`src/rtl/streaming_pooling_unit_pkg.sv`:
```
// Shared definitions for the streaming pooling unit: lane-slice macros,
// pooling mode encoding and a constant log2 helper.
`ifndef STREAMING_POOLING_UNIT_PKG_SV
`define STREAMING_POOLING_UNIT_PKG_SV

`define SPU_L(c, w) (((c) + 1) * (w) - 1)
`define SPU_R(c, w) ((c) * (w))

package streaming_pooling_unit_pkg;

  typedef enum logic {
    POOL_MODE_MAX = 1'b0,
    POOL_MODE_AVG = 1'b1
  } pool_mode_e;

  function automatic int clog2(input int value);
    int r;
    r = 32'sd0;
    for (int v = value - 32'sd1; v > 32'sd0; v = v >> 1) begin
      r = r + 32'sd1;
    end
    return r;
  endfunction

endpackage

`endif

```
`src/rtl/streaming_pooling_unit_lane.sv`:
```
// One pooling lane: accumulator plus compare/add datapath and the final
// averaging shift. The result is formed from the post-update accumulator.
module pool_lane
  import streaming_pooling_unit_pkg::*;
#(
  parameter int D_WIDTH = 16,
  parameter int WINDOW  = 4,
  parameter int SIGNED  = 0
) (
  input  logic               clk,
  input  logic               rst_n,
  input  logic               clear,
  input  logic               load,
  input  logic               first,
  input  pool_mode_e         mode,
  input  logic [D_WIDTH-1:0] elem,
  output logic [D_WIDTH-1:0] result
);

  localparam int SHIFT   = clog2(WINDOW);
  localparam int A_WIDTH = D_WIDTH + SHIFT;

  logic [A_WIDTH-1:0] acc_r;
  logic [A_WIDTH-1:0] ext_s;
  logic [A_WIDTH-1:0] acc_next_s;
  logic [D_WIDTH-1:0] shifted_s;
  logic               greater_s;

  // Widen the element and compare it against the running value.
  always_comb begin
    ext_s     = '0;
    greater_s = 1'b0;
    if (SIGNED != 0) begin
      ext_s     = {{SHIFT{elem[D_WIDTH-1]}}, elem};
      greater_s = $signed(ext_s) > $signed(acc_r);
    end else begin
      ext_s     = {{SHIFT{1'b0}}, elem};
      greater_s = ext_s > acc_r;
    end
  end

  // Next accumulator value; ties in max mode keep the stored value.
  always_comb begin
    acc_next_s = acc_r;
    if (first) begin
      acc_next_s = ext_s;
    end else if (mode == POOL_MODE_AVG) begin
      acc_next_s = acc_r + ext_s;
    end else if (greater_s) begin
      acc_next_s = ext_s;
    end else begin
      acc_next_s = acc_r;
    end
  end

  // Window result: divide by WINDOW (floor) in average mode, raw value in max mode.
  always_comb begin
    shifted_s = '0;
    result    = '0;
    if (SIGNED != 0) begin
      shifted_s = D_WIDTH'($signed(acc_next_s) >>> SHIFT);
    end else begin
      shifted_s = D_WIDTH'(acc_next_s >> SHIFT);
    end
    if (mode == POOL_MODE_AVG) begin
      result = shifted_s;
    end else begin
      result = acc_next_s[D_WIDTH-1:0];
    end
  end

  // Accumulator register; a flush drops the partial window.
  always_ff @(posedge clk or negedge rst_n) begin
    if (!rst_n) begin
      acc_r <= '0;
    end else if (clear) begin
      acc_r <= '0;
    end else if (load) begin
      acc_r <= acc_next_s;
    end else begin
      acc_r <= acc_r;
    end
  end

endmodule

```
`src/rtl/streaming_pooling_unit.sv`:
```
// Multi-channel streaming pooling engine: reduces every WINDOW input beats to
// one max or average result per lane, with valid/ready on both sides.
module streaming_pooling_unit
  import streaming_pooling_unit_pkg::*;
#(
  parameter int CHANNELS = 4,
  parameter int D_WIDTH  = 16,
  parameter int WINDOW   = 4,
  parameter int SIGNED   = 0
) (
  input  logic                        clk,
  input  logic                        rst_n,
  input  logic                        clear,
  input  logic                        mode,
  input  logic                        in_valid,
  output logic                        in_ready,
  input  logic [CHANNELS*D_WIDTH-1:0] in_data,
  output logic                        out_valid,
  input  logic                        out_ready,
  output logic [CHANNELS*D_WIDTH-1:0] out_data
);

  localparam int CW = clog2(WINDOW);
  localparam logic [CW-1:0] LAST_BEAT = CW'(WINDOW - 1);

  logic [CW-1:0]               cnt_r;
  pool_mode_e                  mode_r;
  pool_mode_e                  mode_eff_s;
  logic                        out_valid_r;
  logic [CHANNELS*D_WIDTH-1:0] out_data_r;
  logic [CHANNELS*D_WIDTH-1:0] results_s;
  logic                        in_fire_s;
  logic                        out_fire_s;
  logic                        first_s;
  logic                        last_s;

  // Ready frees up in the same cycle the held result drains.
  assign in_ready  = !out_valid_r || out_ready;
  assign out_valid = out_valid_r;
  assign out_data  = out_data_r;

  // Handshake decode; a flush cycle swallows any input beat.
  always_comb begin
    in_fire_s  = in_valid && in_ready && !clear;
    out_fire_s = out_valid_r && out_ready;
    first_s    = (cnt_r == '0);
    last_s     = in_fire_s && (cnt_r == LAST_BEAT);
    if (first_s) begin
      mode_eff_s = pool_mode_e'(mode);
    end else begin
      mode_eff_s = mode_r;
    end
  end

  for (genvar g = 0; g < CHANNELS; g++) begin : g_lane
    pool_lane #(
      .D_WIDTH(D_WIDTH),
      .WINDOW (WINDOW),
      .SIGNED (SIGNED)
    ) u_lane (
      .clk   (clk),
      .rst_n (rst_n),
      .clear (clear),
      .load  (in_fire_s),
      .first (first_s),
      .mode  (mode_eff_s),
      .elem  (in_data[`SPU_L(g, D_WIDTH):`SPU_R(g, D_WIDTH)]),
      .result(results_s[`SPU_L(g, D_WIDTH):`SPU_R(g, D_WIDTH)])
    );
  end

  // Beat counter, mode latch and output register.
  always_ff @(posedge clk or negedge rst_n) begin
    if (!rst_n) begin
      cnt_r       <= '0;
      mode_r      <= POOL_MODE_MAX;
      out_valid_r <= 1'b0;
      out_data_r  <= '0;
    end else if (clear) begin
      cnt_r       <= '0;
      out_valid_r <= 1'b0;
    end else begin
      if (in_fire_s) begin
        if (last_s) begin
          cnt_r <= '0;
        end else begin
          cnt_r <= cnt_r + CW'(1'b1);
        end
        if (first_s) begin
          mode_r <= mode_eff_s;
        end
      end
      if (last_s) begin
        out_valid_r <= 1'b1;
        out_data_r  <= results_s;
      end else if (out_fire_s) begin
        out_valid_r <= 1'b0;
      end
    end
  end

endmodule

```
`config.mk`:
```
export PLATFORM = ihp-sg13g2
export DESIGN_NAME = streaming_pooling_unit
export DESIGN_NICKNAME = d
export VERILOG_FILES = /design/src/rtl/streaming_pooling_unit_pkg.sv /design/src/rtl/streaming_pooling_unit_lane.sv /design/src/rtl/streaming_pooling_unit.sv
export SDC_FILE = /design/constraint.sdc
export NUM_CORES = 1
export LEC_CHECK = 0
export BUFFER_PORTS_ARGS = -buffer_cell sg13g2_buf_4
export CAP_MARGIN = 20
export CORE_MARGIN = 20
export CORE_UTILIZATION = 40
export CTS_BUF_LIST = sg13g2_buf_16
export DETAILED_ROUTE_END_ITERATION = 12
export HOLD_SLACK_MARGIN = 0.02
export PLACE_DENSITY = 0.67
export SLEW_MARGIN = 20
export SYNTH_ARGS = -nofsm -noshare
export SYNTH_HDL_FRONTEND = slang
export SYNTH_SLANG_ARGS = --single-unit
export TNS_END_PERCENT = 30
```
`constraint.sdc`:
```
create_clock -name clk -period 7 [get_ports clk]
set_clock_uncertainty 0.15 [all_clocks]
set_input_delay 0.7 -clock clk [delete_from_list [all_inputs] [get_ports clk]]
set_output_delay 0.7 -clock clk [all_outputs]
set_load 0.03 [all_outputs]
```
==> results.ini <==
[detailed_routing]
wl_um=68860
wire_per_inst_um=30.93
first_iter_violations=1006
ant_nets=0
dr_wl_metal4_um=4402
via_per_inst=7.031
drc_errors=0
dr.pass1.iters=5
wl_metal2_um=33490
via_count=15650
metal3_length_um=30840

[floorplanning]
die_h_um=295.1
initial_core_util_pct=40.93
row_count=66
taps=0
die_area_um2=87070
core_area_um2=63590
ios=136
fp.dieW_um=295.1

[clock_tree]
cts.path.max_buffers=3
clkLatencyLatePin_ps=290
cts_resized=0
post-cts-setup-buffer-count=0
cts_tree=built
clk_pin_slew_ps=20
clock_sinks=140
cts-buffers-inserted=49
postCtsHoldBufs=0
htreeDepth=5
cts_root_buf=buf_16

[worst_setup_path]
critical_path.max_fanout=8
ff2ff_path_depth=10
cp_slowest_cell=a21o_1
ff2ff_setup_slack_ps=4070
timing.rr.end=out_data[61]
crit_buf_inv=3
critical_path_class=in -> reg
critPathMaxStageDelay_ps=220
path_cells=buf_4, or2_1, a21o_1, nor4_2, nand3_1, a221oi_1, nor3_1, o21ai_1, a21o_1, buf_1, buf_1, a22oi_1, o21ai_1, mux2_1
rr_startpoint=mode_r
arrival_ps=2970
worstSetupEndpointType=register
cpLargestDelayFamily=compound AO/OA/AOI/OAI gates
start_kind=primary input
required_ps=7020

[logic_synthesis]
synth_top_area_cell=dfrbpq_1
synth_nets=2211
ys_seq_area_share_pct=26.35
ys_dominant_reg_cell=dfrbpq_1
ys_types=41
syn-cell-area_um2=26030
synth-seq-cells=140
yosys-top-cells-area=dfrbpq_1 26%, o21ai_1 8.5%, nand2_1 6.2%, nor2_1 5.7%, a21oi_1 5.4%
syn_avg_cell_area_um2=12.16
yosys_warnings=1
synth_top_cell_area_share_pct=26.35
syn_inst=2141

[timing]
slew_viol_final=0
final-hold-violation-count=0
setup_tns_ps=0
rsz0062_at_grt=no
post-route-period-util_pct=42.13
fmax_mhz=339.1
holdWs_ps=135.5
max_slew.worst_pin.slew_ps=555.4
final-setup-viol-count=0
slew_headroom_pct=77.85
fanout_violations=1
min_period_ps=2949

[global_route]
grt_pass1_vias=14730
overflow=0
grt_pass1_wl_um=103700
antenna_found_initial=0
grtUsageTotal_pct=10.17
grt_max_degree=17

[final_layout]
drive_above_1_share_pct=9.524
antenna_cells=0
area_growth_syn_to_layout_pct=9.935
fin_nets=2286
nFillCells=3954

[min_path]
min_path_type=reg -> reg
min_to=out_data[57]
hold_path_depth=2
min_from=out_data[57]

[placement]
gp_congestion=0.5334
dp_hpwl_um=54670
port_buffers=135

[run]
drv_cap=0

[power_and_ir_drop]
peakVddDrop_uv=1937
power.total_mw=3.631
power_per_cell_area_nw_per_um2=126.9
p_leak_nw=2342

[outcome]
failed_checks=fanout limit
status=finished, violations left

## final cells by class
class	instances	area [µm²]	area share (%)
clock buffers	49	2223	7.768
clock inverters	12	65.32	0.2283
repair buffers	316	3273	11.44
flip-flops and latches	140	6858	23.97
inverters	122	676.8	2.365
multi-input cells	1587	15510	54.23
## Yosys cell counts, drive strengths merged (34+ instances only)
library cell,n
buf,290
a221oi,71
nand3,81
a21oi,163
a22oi,64
a21o,62
nand2,226
or2,48
nand4,40
and2,47
nor3,83
mux2,54
o21ai,244
dfrbpq,140
nor2b,34
inv,122
nor2,207
nand2b,43
## per-layer routing
layer | track usage [%] | part of all wire [%] | up-vias
Metal1 | - | - | 7609
Metal2 | 24.49 | 49 | 7333
Metal3 | 16.46 | 45 | 697
Metal4 | 0.5388 | 6.4 | 12
Metal5 | 0 | 0.18 | -
## through the flow
step / setup slack [ps] / cells / cell area [µm²] / utilization (%)
3_3_place_gp: 3822 / 2165 / 26320 / 41.40
5_1_grt: 3801 / 2226 / 28610 / 45.00
6_report: 4051 / 2226 / 28610 / 45.00
3_5_place_dp: 3771 / 2165 / 26320 / 41.40
4_1_cts: 4005 / 2226 / 28610 / 45.00
2_1_floorplan: 4308 / 2141 / 26030 / -
## worst max-delay path by stage
stage / cells past startpoint / to / start / slack (ps)
final: 14 / out_data[44] / in_data[43] / 4050
after detailed placement: 13 / out_data[14] / in_data[6] / 3770
after CTS: 10 / out_data[61] / mode_r / 4000
after floorplan: 16 / out_data[47] / in_data[32] / 4310
after global routing: 10 / out_data[61] / mode_r / 3800
after global placement: 13 / out_data[14] / in_data[6] / 3820
## cells by family after synthesis
logic type                after synthesis  synth area share (%)
and+or+nand+nor                       886                 29.46
AOI/OAI and AO/OA                     604                 23.99
xor gates and xnor gates               43                 2.398
buffers and inverters                 414                 14.04
muxes                                  54                 3.765
DFF                                   140                 26.35
## power breakdown
group	switching [mW]	internal, mW
Clock	0.373	1.02
Sequential	0.0774	1.25
Combinational	0.569	0.343
## layout by cell type, fill, tap and decap left out, types with 3 or more instances in the layout
cell / n
nand2b_1: 43
nor2_2: 4
nand3_1: 81
a21o_1: 62
a21oi_1: 156
or4_1: 10
nand3b_1: 7
o21ai_1: 244
xnor2_1: 27
a22oi_1: 64
nor3_1: 80
nand2_1: 223
buf_16: 49
and2_1: 47
nor2b_1: 33
inv_2: 4
a21oi_2: 7
buf_4: 135
a221oi_1: 71
mux2_1: 54
or2_1: 46
inv_1: 129
nor3_2: 3
and3_1: 14
and4_1: 8
buf_1: 181
or3_1: 10
xor2_1: 16
nor4_1: 25
nand4_1: 40
nor2_1: 203
nand2_2: 3
dfrbpq_1: 140
## sequential cells by signal, summed over array words and instances (netlist names)
signal and cells:
mode_r 1, out_data 64, out_valid 1, g_lane.u_lane.acc_r 72, cnt_r 2
## worst min-delay path, cell delays in order, from the launching register on
cell and delay [ps]:
dfrbpq_1 170, nand2_1 40, o21ai_1 40
Note: power is estimated with default switching activity, not from simulation.
